===== src/rtl/dff_share_arbiter.sv =====
// Round-robin write arbiter in front of one shared WIDTH-bit register.
// Optional owner locking is compiled in with `define ARB_LOCK_EN.
module dff_share_arbiter #(
    parameter int NREQ     = 4,
    parameter int WIDTH    = 8,
    parameter int LOCK_MAX = 4
) (
    input  logic                     clk,
    input  logic                     rst_n,
    input  logic [NREQ-1:0]          req,
    input  logic [NREQ*WIDTH-1:0]    d_in,
    input  logic [NREQ-1:0]          lock,
    output logic [NREQ-1:0]          gnt,
    output logic [$clog2(NREQ)-1:0]  owner,
    output logic [WIDTH-1:0]         q,
    output logic                     q_valid
);

    localparam int OW = $clog2(NREQ);

    typedef enum logic {
        IDLE  = 1'b0,
        GRANT = 1'b1
    } state_t;

    state_t            state, state_nx;
    logic [NREQ-1:0]   gnt_nx;
    logic [OW-1:0]     owner_nx;
    logic [OW-1:0]     ptr, ptr_nx;
    logic [WIDTH-1:0]  q_nx;
    logic              q_valid_nx;
    logic [OW-1:0]     winner;
    logic [OW-1:0]     idx;
    logic [WIDTH-1:0]  d_arr [NREQ];

    for (genvar i = 0; i < NREQ; i++) begin : g_unpack
        assign d_arr[i] = d_in[i*WIDTH +: WIDTH];
    end

`ifdef ARB_LOCK_EN
    localparam int CW = $clog2(LOCK_MAX + 1);
    logic [CW-1:0] lock_cnt, lock_cnt_nx;
`else
    localparam int LOCK_MAX_UNUSED = LOCK_MAX;
    logic [NREQ-1:0] lock_unused;
    assign lock_unused = lock;
`endif

    // Scan downward from the farthest offset so the requester closest to ptr wins.
    always_comb begin
        winner = '0;
        idx    = '0;
        for (int i = NREQ - 1; i >= 0; i--) begin
            idx = OW'((int'(ptr) + i) % NREQ);
            if (req[idx]) begin
                winner = idx;
            end
        end
    end

    always_comb begin
        state_nx   = state;
        gnt_nx     = gnt;
        owner_nx   = owner;
        ptr_nx     = ptr;
        q_nx       = q;
        q_valid_nx = 1'b0;
`ifdef ARB_LOCK_EN
        lock_cnt_nx = lock_cnt;
`endif
        case (state)
            IDLE: begin
                gnt_nx = '0;
                if (|req) begin
                    gnt_nx   = NREQ'(1) << winner;
                    owner_nx = winner;
                    state_nx = GRANT;
`ifdef ARB_LOCK_EN
                    if (winner != owner) begin
                        lock_cnt_nx = CW'(1);
                    end else if (lock_cnt != CW'(LOCK_MAX)) begin
                        lock_cnt_nx = lock_cnt + CW'(1);
                    end
`endif
                end
            end
            GRANT: begin
                q_nx       = d_arr[owner];
                q_valid_nx = 1'b1;
                gnt_nx     = '0;
                state_nx   = IDLE;
                ptr_nx     = (owner == OW'(NREQ - 1)) ? '0 : owner + OW'(1);
`ifdef ARB_LOCK_EN
                // A still-requesting locked owner keeps the pointer until its quota runs out.
                if (lock[owner] && req[owner] && (lock_cnt < CW'(LOCK_MAX))) begin
                    ptr_nx = owner;
                end
`endif
            end
            default: begin
                state_nx = IDLE;
                gnt_nx   = '0;
            end
        endcase
    end

    always_ff @(posedge clk or negedge rst_n) begin
        if (!rst_n) begin
            state   <= IDLE;
            gnt     <= '0;
            owner   <= '0;
            ptr     <= '0;
            q       <= '0;
            q_valid <= 1'b0;
        end else begin
            state   <= state_nx;
            gnt     <= gnt_nx;
            owner   <= owner_nx;
            ptr     <= ptr_nx;
            q       <= q_nx;
            q_valid <= q_valid_nx;
        end
    end

`ifdef ARB_LOCK_EN
    always_ff @(posedge clk or negedge rst_n) begin
        if (!rst_n) begin
            lock_cnt <= '0;
        end else begin
            lock_cnt <= lock_cnt_nx;
        end
    end
`endif

endmodule


===== config.mk =====
export PLATFORM = ihp-sg13g2
export DESIGN_NAME = dff_share_arbiter
export DESIGN_NICKNAME = d
export VERILOG_FILES = /design/src/rtl/dff_share_arbiter.sv
export SDC_FILE = /design/constraint.sdc
export NUM_CORES = 1
export LEC_CHECK = 0
export ABC_AREA = 1
export ABC_CLOCK_PERIOD_IN_PS = 1000
export BUFFER_PORTS_ARGS = -buffer_cell sg13g2_buf_2
export CAP_MARGIN = 20
export CORE_ASPECT_RATIO = 1.1
export CORE_UTILIZATION = 48
export DETAILED_ROUTE_END_ITERATION = 8
export PLACE_DENSITY = 0.81
export SLEW_MARGIN = 20
export SYNTH_ARGS = -nofsm -noshare
export SYNTH_HDL_FRONTEND = slang
export SYNTH_SLANG_ARGS = --single-unit

===== constraint.sdc =====
create_clock -name clk -period 1 [get_ports clk]
set_input_delay 0.1 -clock clk [delete_from_list [all_inputs] [get_ports clk]]
set_output_delay 0.1 -clock clk [all_outputs]
set_load 0.005 [all_outputs]

---- Word-level counts from Yosys, hierarchy flattened ----
Index checks and enable logic that the tools add are counted.
word-level totals
  register bits after elaboration ......... 18
  input bits .............................. 42
  output and inout bits ................... 15
  logic and storage cells ................. 42
operators by class
  $add $sub $neg .......................... 4
  order comparisons ....................... 5
  equality and inequality tests ........... 1
  shifts and indexed selects .............. 1
  multiplexer cells ....................... 21
  bitwise gates (word level) .............. 2
  reduce and logical (&&, ||, !) cells .... 2
operator list
  kind                                                                           count
  8-bit binary-select mux with 2-bit select                                      1
  8-bit two-way mux                                                              2
  2-bit by 3-bit less-than comparator with 1-bit output (second input constant)  4
  2-bit two-way mux                                                              5
  1-bit binary-select mux with 2-bit select                                      4
  4-bit one-hot mux with 2 select lines                                          1
  1-bit two-way mux                                                              6
  2-bit by 1-bit adder with 2-bit output (second input constant)                 2
  2-bit adder (second input constant)                                            2
  4-bit two-way mux                                                              1
  4-bit OR reduction                                                             1
  1-bit by 2-bit << shifter with 4-bit output (first input constant)             1
  3-bit greater-or-equal comparator (second input constant)                      1
  2-bit inverter with 3-bit output                                               1
  2-bit == test (second input constant)                                          1
  1-bit one-hot mux with 2 select lines                                          1
  2-bit AND reduction                                                            1
  1-bit inverter                                                                 1

---- Logic depth before layout (Yosys ltp) ----
Gate-level depths: netlist (run 1).
  depth in word-level cells ............... 10
  gate-level depth with buffers ........... 11
  mapped depth without buffers ............ 10

---- Worst setup path after synthesis (run 1) ----
OpenSTA, ideal clock, no wires.
  kind .................................... register -> register
  start ................................... register ptr[0]
  end ..................................... register gnt[1]
  library setup time ...................... 0.122 ns
  data arrival time ....................... 0.793 ns
  data required time ...................... 0.878 ns
  path slack .............................. 0.085 ns
  stages on the path, launching flop included .. 11
  clock period less this slack ............ 0.915 ns
  cells stage by stage .................... dfrbpq_1 -> buf_16 -> inv_8 -> nand2_2 -> nand2_2 -> nand2_2 -> nor2b_2 -> nand2_2 -> nand2_2 -> nand3_1 -> nor2b_2
between the ends
  word-level cells in the longest chain between the ends .. 10
  elaborated cells on any way between the ends .. 18
  classes of those cells .................. 3 x add/sub; 1 x shift; 14 x mux
ends and longest elaborated chain
  item                                           RTL line  RTL
  from (decl)                                    29        logic [OW-1:0] ptr, ptr_nx;
  from (signal assigned)                         119       ptr <= ptr_nx;
  2-bit adder                                    54        idx = OW'((int'(ptr) + i) % NREQ);
  1-bit binary-select mux with 2-bit select      55        if (req[idx]) begin
  1-bit two-way mux (implied by the code)        55
  2-bit two-way mux (3 in series)                55
  2-bit two-way mux *                            55
  1-bit by 2-bit << shifter with 4-bit output *  75        gnt_nx = NREQ'(1) << winner;
  4-bit two-way mux *                            74        if (|req) begin
  4-bit one-hot mux with 2 select lines *        71        case (state)
  named net gnt_nx[1]                            27        logic [NREQ-1:0] gnt_nx;
  to (signal assigned)                           117       gnt <= gnt_nx;
  to (decl)                                      13        output logic [NREQ-1:0] gnt,
The timed path passes the listed nets; every way through them passes the cells marked *. The select of a mux whose other input is x is not followed.
A chain may end at the register's enable or synchronous reset.

---- Worst setup path after layout (run 1) ----
  start ................................... register ptr[0]
  end ..................................... register owner[0]
between the ends
  word-level cells in the longest chain between the ends .. 7
  elaborated cells on any way between the ends .. 15
  classes of those cells .................. 3 x add/sub; 12 x mux
ends and longest elaborated chain
  item                                       RTL line  RTL
  2-bit adder                                54
  1-bit binary-select mux with 2-bit select  55
  1-bit two-way mux (implied by the code)    55
  2-bit two-way mux (3 in series)            55
  2-bit two-way mux *                        55
  to (signal assigned)                       118       owner <= owner_nx;
  to (decl)                                  14        output logic [$clog2(NREQ)-1:0] owner,
Every way passes the cells marked *; elsewhere a longest branch is shown, timed or not. The select of a mux whose other input is x is not followed.

==> impl_metrics.env, run 1 <==
export IMPL_syn_num_nets=183
export IMPL_fillers=206
export IMPL_total_power_mw=3.51
export IMPL_crit_path_max_incr_delay_ps=200
export IMPL_nets=255
export IMPL_required_ps=1060
export IMPL_rsz0062_at_grt="yes"
export IMPL_swShare=0.343
export IMPL_antennaDiodeCount=0
export IMPL_synth_top_area_cell="dfrbpq_1"
export IMPL_start_util=0.515
export IMPL_synth_top_area_frac=0.434
export IMPL_power_frac_seq=0.433
export IMPL_cts_sinks=18
export IMPL_cp_cell_sequence="buf_8, inv_8, nand2_2, nand2_2, nand2_2, nor2b_2, nand2_2, nand2_2, nand3_1, nand2_1"
export IMPL_pwr_share_clk=0.073
export IMPL_syn_area_per_cell_um2=14.4
export IMPL_hold_path_class="in2async"
export IMPL_clk_pin_slew_ps=60
export IMPL_core_rowCount=17
export IMPL_metal4WireLength_um=168
export IMPL_grt_max_degree=9
export IMPL_r2r_start="ptr[0]"
export IMPL_pwr_share_comb=0.495
export IMPL_grt_pass1_wl_mm=7.32
export IMPL_cp_slowest_cell="dfrbpq_2"
export IMPL_finalWirelength_mm=4.87
export IMPL_worst_setup_path_start_kind="flop"
export IMPL_internal_power_mw=2.30
export IMPL_leakagePower_nw=96.8
export IMPL_wl_metal2_mm=2.68
export IMPL_vias=1149
export IMPL_cp_max_fo=7
export IMPL_path_class="reg2reg"
export IMPL_synth_area_top_cells="dfrbpq_1 (43%), o21ai_1 (11%), mux2_1 (7.1%), a21oi_1 (6.7%), nand2_1 (5.7%)"
export IMPL_power_density_nw_per_um2=1310
export IMPL_die_h_um=103
export IMPL_switching_power_mw=1.20
export IMPL_ff_latch_area_um2=885
export IMPL_numCtsBuffers=5
export IMPL_dpl_instance_area_um2=2580
export IMPL_arrival_ps=1060
export IMPL_status="finished clean"
export IMPL_reg2reg_depth=10
export IMPL_netlist_cell_type_count=18
export IMPL_io_pins=57
export IMPL_wl_per_cell_um=22.9
export IMPL_drt_iter0_drc=94
export IMPL_io_buffers=52
export IMPL_drive_above_1_share=0.390
export IMPL_worst_pin_slew_ps=178
export IMPL_gp_congestion=0.503
export IMPL_wl_metal3_mm=2.02
export IMPL_fin_crit_sh=0.999
export IMPL_clockBufferDepth=2
export IMPL_clock_latency_ps=180
export IMPL_max_slew_margin_rel=0.929
export IMPL_postCtsHoldBufs=0
export IMPL_layout_min_cycle_time_ps=999
export IMPL_crit_top_cell="nand2_2"
export IMPL_first_global_vias=1102
export IMPL_maxSlewViolCount=0
export IMPL_cts_tree="done"
export IMPL_r2r_setup_slack_ps=0.7
export IMPL_antenna_found_initial=0
export IMPL_ys_ff_latch=18
export IMPL_yosysSeqAreaShare=0.434
export IMPL_vias_per_cell=5.39
export IMPL_setup_viol=0
export IMPL_timing_fmax_ghz=1.00
export IMPL_syn_area_um2=2030
export IMPL_core_um2=3950
export IMPL_dieArea_um2=10000
export IMPL_dp_hpwl_mm=4.10
export IMPL_vdd_drop_max_mv=24.3
export IMPL_reg2reg_to="owner[0]"
export IMPL_final_area_um2=2680
export IMPL_ys_warn_count=1
export IMPL_cts_max_level=2
export IMPL_postRouteAntennaNets=0
export IMPL_area_delta_synth_final_pct=31.9
export IMPL_drc=0
export IMPL_maxCapViolCount=0
export IMPL_grt_usage=0.0681
export IMPL_fin_skew_ps=4.74
export IMPL_taps=0
export IMPL_first_pass_iters=4
export IMPL_syn_inst=141
export IMPL_drv_fanout=0
export IMPL_root_buffer="buf_2"
export IMPL_timing_hold_violations_final=0
export IMPL_grt_overflow_total=0
export IMPL_multi_input_area_um2=983
export IMPL_end_kind="flop"
export IMPL_die_w_um=97.0
-- cells in the final DEF, fill, tap and decap left out, drive strengths merged --
cell,n
inv,19
nor2,16
nor2b,3
o21ai,25
a21oi,15
dfrbpq,18
nand2b,1
buf,76
nand2,23
mux2,8
nand3,7
xnor2,2
-- worst max-delay path: cells and delay by family (launching register included) --
kind	cells	cell delay [ps]
and+or+nand+nor	8	560
DFF	1	200
buffers and inverters	2	110
-- logic make-up after synthesis --
logic type / count (synthesis) / share of synthesized area
multiplexers: 8 / 0.0714
AO/OA/AOI/OAI: 40 / 0.179
buffers and inverters: 23 / 0.0938
flip-flops: 18 / 0.434
XOR/XNOR: 2 / 0.0143
AND/OR/NAND/NOR: 50 / 0.208
-- per-stage QoR --
stage / setup TNS (ps) / util / instances / hold slack [ps] / setup slack [ps]
after global routing: -350 / 0.679 / 213 / 134 / -79.6
after CTS: -2.85 / 0.674 / 212 / 152 / -2.85
after global placement: 0 / 0.653 / 204 / 278 / 63.5
after detailed placement: -41.6 / 0.653 / 204 / 278 / -17.0
after floorplan: 0 / - / 141 / 197 / 84.9
final: 0 / 0.679 / 213 / 158 / 0.660
-- layer usage --
layer	up-vias	track usage	part of all wire
Metal2	494	0.194	0.55
Metal5	-	0	0
Metal1	622	-	-
Metal3	33	0.0913	0.42
Metal4	0	0	0.035
-- Yosys cell counts --
library cell  number
mux2_1             8
buf_16             1
a21oi_1           15
buf_1              3
buf_2              2
nor2b_2            2
inv_8              1
nand2_1           16
nand2b_1           1
nor2_2             2
nand2_2            7
o21ai_1           25
inv_1             16
xnor2_1            2
nand3_1            7
nor2_1            14
nor2b_1            1
dfrbpq_1          18
-- how the worst max path moves through the flow --
stage                to   start
2_1_floorplan    gnt[1]  ptr[0]
3_3_place_gp     gnt[1]  ptr[0]
3_5_place_dp     gnt[3]  ptr[1]
4_1_cts          gnt[2]  ptr[0]
5_1_grt          gnt[1]  ptr[0]
6_report       owner[0]  ptr[0]
-- final cells by class --
type	instances	area share
clock inverters	2	0.00406
inverters	17	0.0399
repair buffers	71	0.242
clock buffers	5	0.0169
multi-input cells	100	0.367
flip-flops and latches	18	0.330
-- sequential cells by signal, summed over array words and instances (netlist names) --
name,count
gnt,4
owner,2
q_valid,1
ptr,2
state,1
q,8
-- what timing repair did --
item	CTS	global route
pin swaps	4	4
endpoints found under the hold margin	0	0
setup buffers	1	1
resized for setup	5	4
endpoints found under the setup margin	5	11
cloned	0	0
-- power by group through the flow --
stage               clock network (mW)  logic (mW)  registers, mW
finish                           0.254        1.73           1.52
global route                     0.301        1.91           1.54
CTS                              0.262        1.70           1.51
detailed placement                   0        1.65           1.52
global placement                     0        1.57           1.51
floorplan                            0        1.08           1.50
Note: power is estimated with default switching activity, not from simulation.
==> inputs of run 2 (changes only) <==
- ABC_CLOCK_PERIOD_IN_PS: 1000 -> 1200
- CORE_ASPECT_RATIO: 1.1 -> default
- CORE_UTILIZATION: 48 -> 50
- PLACE_DENSITY: 0.81 -> 0.83
- clock period: 1 -> 1.2 ns (I/O delays scaled with it)
==> run 2 against run 1 <==
Compared with the run above: fmax down 4.1%; clock power down 12%; sequential power down 16%; sequential share of layout area up 1.4 points; flip-flop and latch count unchanged; highest routed layer unchanged; die area down 2.7%; power down 22%; clock skew up 4.3 ps; global-route usage down 0.21 points; register-to-register slack better by 160 ps.
==> impl_metrics.env, run 2 (same netlist as run 1, synthesis figures left out) <==
export IMPL_antennaDiodeCount=0
export IMPL_top_regs="q (8), gnt (4)"
export IMPL_worst_setup_path_start_kind="flop"
export IMPL_numCtsBuffers=5
export IMPL_drive_above_1_share=0.345
export IMPL_cts_max_level=2
export IMPL_core_um2=3830
export IMPL_dp_hpwl_mm=3.77
export IMPL_ff_latch_area_um2=884
export IMPL_instances_no_fill=206
export IMPL_rsz0062_at_grt="no"
export IMPL_cp_max_fo=8
export IMPL_clk_pin_slew_ps=60
export IMPL_layout_common_cells="buf_2 (58), o21ai_1 (25), inv_1 (18)"
export IMPL_required_ps=1280
export IMPL_core_rowCount=16
export IMPL_antenna_found_initial=0
export IMPL_maxCapViolCount=0
export IMPL_timing_hold_violations_final=0
export IMPL_clockBufferDepth=2
export IMPL_end_kind="flop"
export IMPL_area_delta_synth_final_pct=26.2
export IMPL_first_pass_iters=4
export IMPL_gp_congestion=0.490
export IMPL_cp_cell_sequence="inv_1, buf_1, a21oi_1, o21ai_1, o21ai_1, mux2_1"
export IMPL_nets=248
export IMPL_fillers=212
export IMPL_crit_path_max_incr_delay_ps=250
export IMPL_layout_min_cycle_time_ps=1040
export IMPL_cp_slowest_cell="dfrbpq_1"
export IMPL_grt_overflow_total=0
export IMPL_fin_crit_sh=0.868
export IMPL_root_buffer="buf_2"
export IMPL_wl_per_cell_um=22.0
export IMPL_drc=0
export IMPL_vias_per_cell=5.53
export IMPL_taps=0
export IMPL_reg2reg_depth=6
export IMPL_clock_latency_ps=190
export IMPL_max_slew_margin_rel=0.923
export IMPL_grt_max_degree=9
export IMPL_dieArea_um2=9750
export IMPL_leakagePower_nw=93.7
export IMPL_metal4WireLength_um=207
export IMPL_power_density_nw_per_um2=1060
export IMPL_cts_tree="done"
export IMPL_wl_metal3_mm=1.85
export IMPL_layout_commonest_cell="buf_2"
export IMPL_io_buffers=52
export IMPL_top_register="q"
export IMPL_largest_reg_flops=8
export IMPL_arrival_ps=1120
export IMPL_wl_metal2_mm=2.47
export IMPL_grt_usage=0.0660
export IMPL_r2r_start="owner[0]"
export IMPL_timing_fmax_ghz=0.960
export IMPL_start_util=0.530
export IMPL_io_pins=57
export IMPL_crit_top_cell="o21ai_1"
export IMPL_multi_input_area_um2=960
export IMPL_r2r_setup_slack_ps=160
export IMPL_postRouteAntennaNets=0
export IMPL_path_buf_inv=2
export IMPL_reg2reg_to="q[3]"
export IMPL_die_w_um=98.8
export IMPL_path_class="reg2reg"
export IMPL_placed_cells=199
export IMPL_drv_fanout=0
export IMPL_status="finished clean"
export IMPL_cts_sinks=18
export IMPL_die_h_um=98.8
export IMPL_first_global_vias=1116
export IMPL_fin_skew_ps=9.06
export IMPL_finalWirelength_mm=4.53
export IMPL_maxSlewViolCount=0
export IMPL_tns_ps=0
export IMPL_vdd_drop_max_mv=15.0
export IMPL_setup_viol=0
export IMPL_drt_iter0_drc=75
export IMPL_hold_path_class="in2async"
export IMPL_postCtsHoldBufs=0
export IMPL_worst_pin_slew_ps=192
export IMPL_vias=1139
export IMPL_grt_pass1_wl_mm=6.90
export IMPL_path_delay_family="buffers and inverters"
==> run 2: through the flow <==
step / power [mW] / area (um^2) / hold slack (ps) / worst slack [ps] / utilization
3_5_place_dp: 2.51 / 2510 / 310 / 158 / 0.654
2_1_floorplan: 2.15 / 2030 / 217 / 285 / -
4_1_cts: 2.73 / 2560 / 159 / 135 / 0.669
5_1_grt: 2.93 / 2570 / 155 / 57.5 / 0.670
3_3_place_gp: 2.45 / 2510 / 309 / 197 / 0.654
6_report: 2.72 / 2570 / 153 / 158 / 0.670
==> run 2: layer usage <==
layer   track usage  vias up  share of wire
Metal5            0        -              0
Metal4      0.00103        0          0.046
Metal3       0.0943       40           0.41
Metal2        0.180      494           0.54
Metal1            -      605              -
==> run 2: worst register-to-register path, stage delays in order (launching register included) <==
cell	delay, ps
dfrbpq_1	250
inv_1	150
buf_1	200
a21oi_1	100
o21ai_1	60
o21ai_1	70
mux2_1	120
==> run 2: how the worst max path moves through the flow <==
stage / start / end / slack [ps] / cells past startpoint
2_1_floorplan: ptr[0] / gnt[1] / 280 / 10
3_3_place_gp: owner[0] / q[3] / 200 / 6
3_5_place_dp: ptr[0] / gnt[2] / 160 / 7
4_1_cts: ptr[0] / gnt[2] / 130 / 7
5_1_grt: ptr[1] / gnt[3] / 60 / 7
6_report: owner[0] / q[3] / 160 / 6
==> run 2: cell type report <==
type | count | area share
repair buffers | 64 | 0.219
clock buffers | 5 | 0.0177
flip-flops and latches | 18 | 0.344
clock inverters | 2 | 0.00424
multi-input cells | 100 | 0.374
inverters | 17 | 0.0410
==> run 2: what timing repair did <==
item	CTS	global route
gates resized for setup	0	1
setup buffers	0	0
setup endpoints to repair	0	3
hold endpoints to repair	0	0
==> run 2: where the power goes <==
part | internal [mW] | total, mW | switching [mW]
Clock | 0.0878 | 0.224 | 0.136
Sequential | 1.16 | 1.28 | 0.124
Combinational | 0.557 | 1.22 | 0.661
Total | 1.80 | 2.72 | 0.920
==> inputs of run 3 (changes only) <==
- PLACE_DENSITY: 0.83 -> 0.81
- RECOVER_POWER: default -> 25
==> run 3 against run 2 <==
Compared with the run above: non-clock buffer count fell by 1; sequential share of layout area is 0.15 points higher; clock skew fell by 3.8 ps; hold slack improved by 48 ps; flip-flop and latch count did not move.
==> impl_metrics.env, run 3 (same netlist as run 1, synthesis figures left out) <==
export IMPL_largest_reg_flops=8
export IMPL_gp_congestion=0.468
export IMPL_ctsResizeCount=0
export IMPL_timing_hold_violations_final=0
export IMPL_instances_no_fill=205
export IMPL_drive_above_1_share=0.337
export IMPL_grt_max_degree=9
export IMPL_rsz0062_at_grt="no"
export IMPL_leakagePower_nw=93.8
export IMPL_fin_crit_sh=0.862
export IMPL_grt_overflow_total=0
export IMPL_clk_pin_slew_ps=50
export IMPL_cts_max_level=2
export IMPL_drv_fanout=0
export IMPL_power_density_nw_per_um2=1070
export IMPL_drt_iter0_drc=82
export IMPL_dpl_instance_area_um2=2500
export IMPL_swShare=0.340
export IMPL_placed_cells=198
export IMPL_clockBufferDepth=2
export IMPL_pwr_share_clk=0.079
export IMPL_area_delta_synth_final_pct=25.7
export IMPL_dp_hpwl_mm=3.84
export IMPL_start_util=0.530
export IMPL_first_global_vias=1103
export IMPL_internal_power_mw=1.80
export IMPL_crit_start="owner[0]"
export IMPL_switching_power_mw=0.927
export IMPL_finalWirelength_mm=4.58
export IMPL_power_frac_seq=0.472
export IMPL_drc=0
export IMPL_wl_per_cell_um=22.3
export IMPL_maxSlewViolCount=0
export IMPL_r2r_start="owner[0]"
export IMPL_total_power_mw=2.73
export IMPL_die_h_um=98.8
export IMPL_worst_pin_slew_ps=217
export IMPL_vias_per_cell=5.58
export IMPL_antennaDiodeCount=0
export IMPL_fin_skew_ps=5.25
export IMPL_max_slew_margin_rel=0.914
export IMPL_maxCapViolCount=0
export IMPL_wl_metal3_mm=1.80
export IMPL_layout_common_cells="buf_2 (56), o21ai_1 (25), inv_1 (18)"
export IMPL_die_w_um=98.8
export IMPL_cts_sinks=18
export IMPL_wl_metal2_mm=2.64
export IMPL_taps=0
export IMPL_grt_pass1_wl_mm=7.20
export IMPL_timing_fmax_ghz=0.966
export IMPL_reg2reg_depth=6
export IMPL_path_class="reg2reg"
export IMPL_io_buffers=52
export IMPL_vias=1143
export IMPL_status="finished clean"
export IMPL_postRouteAntennaNets=0
export IMPL_clock_latency_ps=190
export IMPL_end_kind="flop"
export IMPL_pwr_share_comb=0.450
export IMPL_grt_usage=0.0678
export IMPL_metal4WireLength_um=139
export IMPL_antenna_found_initial=0
export IMPL_io_pins=57
export IMPL_cp_max_fo=8
export IMPL_top_layer_used="Metal4"
export IMPL_first_pass_iters=4
export IMPL_layout_commonest_cell="buf_2"
export IMPL_tns_ps=0
export IMPL_top_regs="q (8), gnt (4)"
export IMPL_postCtsHoldBufs=0
export IMPL_top_register="q"
export IMPL_required_ps=1270
export IMPL_nets=247
export IMPL_setup_viol=0
export IMPL_hold_path_class="in2async"
export IMPL_core_rowCount=16
export IMPL_vdd_drop_max_mv=6.78
export IMPL_cts_tree="done"
export IMPL_final_area_um2=2550
export IMPL_arrival_ps=1110
export IMPL_core_um2=3830
export IMPL_r2r_setup_slack_ps=170
export IMPL_numCtsBuffers=5
export IMPL_root_buffer="buf_2"
export IMPL_reg2reg_to="q[5]"
export IMPL_cts_setup_buffers=0
export IMPL_worst_setup_path_start_kind="flop"
export IMPL_layout_min_cycle_time_ps=1030
export IMPL_dieArea_um2=9750
export IMPL_timing_hold_ws_ps=201
[run 3: critical path: stages (launching register included)]
cell and delay, ps:
dfrbpq_1 230, inv_1 140, buf_1 200, a21oi_1 100, o21ai_1 60, o21ai_1 70
mux2_1 120
[run 3: routing by layer]
layer,global-route usage,vias to the layer above
Metal5,0,-
Metal4,0,0
Metal3,0.0909,32
Metal2,0.194,507
Metal1,-,604
[run 3: how the worst max path moves through the flow]
| stage | endpoint | slack, ps | cells after the start |
|---|---|---|---|
| final | q[5] | 170 | 6 |
| after global routing | q[5] | 40 | 6 |
| after CTS | gnt[1] | 90 | 8 |
| after detailed placement | gnt[1] | 110 | 8 |
| after global placement | gnt[1] | 180 | 7 |
| after floorplan | gnt[1] | 280 | 10 |
[run 3: metrics by stage]
| stage | util | worst slack (ps) |
|---|---|---|
| finish | 0.667 | 165 |
| global route | 0.667 | 36.8 |
| CTS | 0.667 | 91.6 |
| detailed placement | 0.652 | 112 |
| global placement | 0.652 | 184 |
| floorplan | - | 285 |
[run 3: cell type report]
class	count	area, um^2
Inverter	17	105
Clock inverter	2	10.9
Timing Repair Buffer	63	550
Clock buffer	5	45.4
Fill cell	200	1280
Sequential cell	18	884
Multi-Input combinational cell	100	960
[run 3: power groups by stage]
stage / registers [mW] / clock network [mW] / logic (mW)
2_1_floorplan: 1.25 / 0 / 0.901
3_3_place_gp: 1.29 / 0 / 1.16
3_5_place_dp: 1.30 / 0 / 1.22
4_1_cts: 1.29 / 0.220 / 1.23
5_1_grt: 1.32 / 0.244 / 1.38
6_report: 1.29 / 0.215 / 1.23
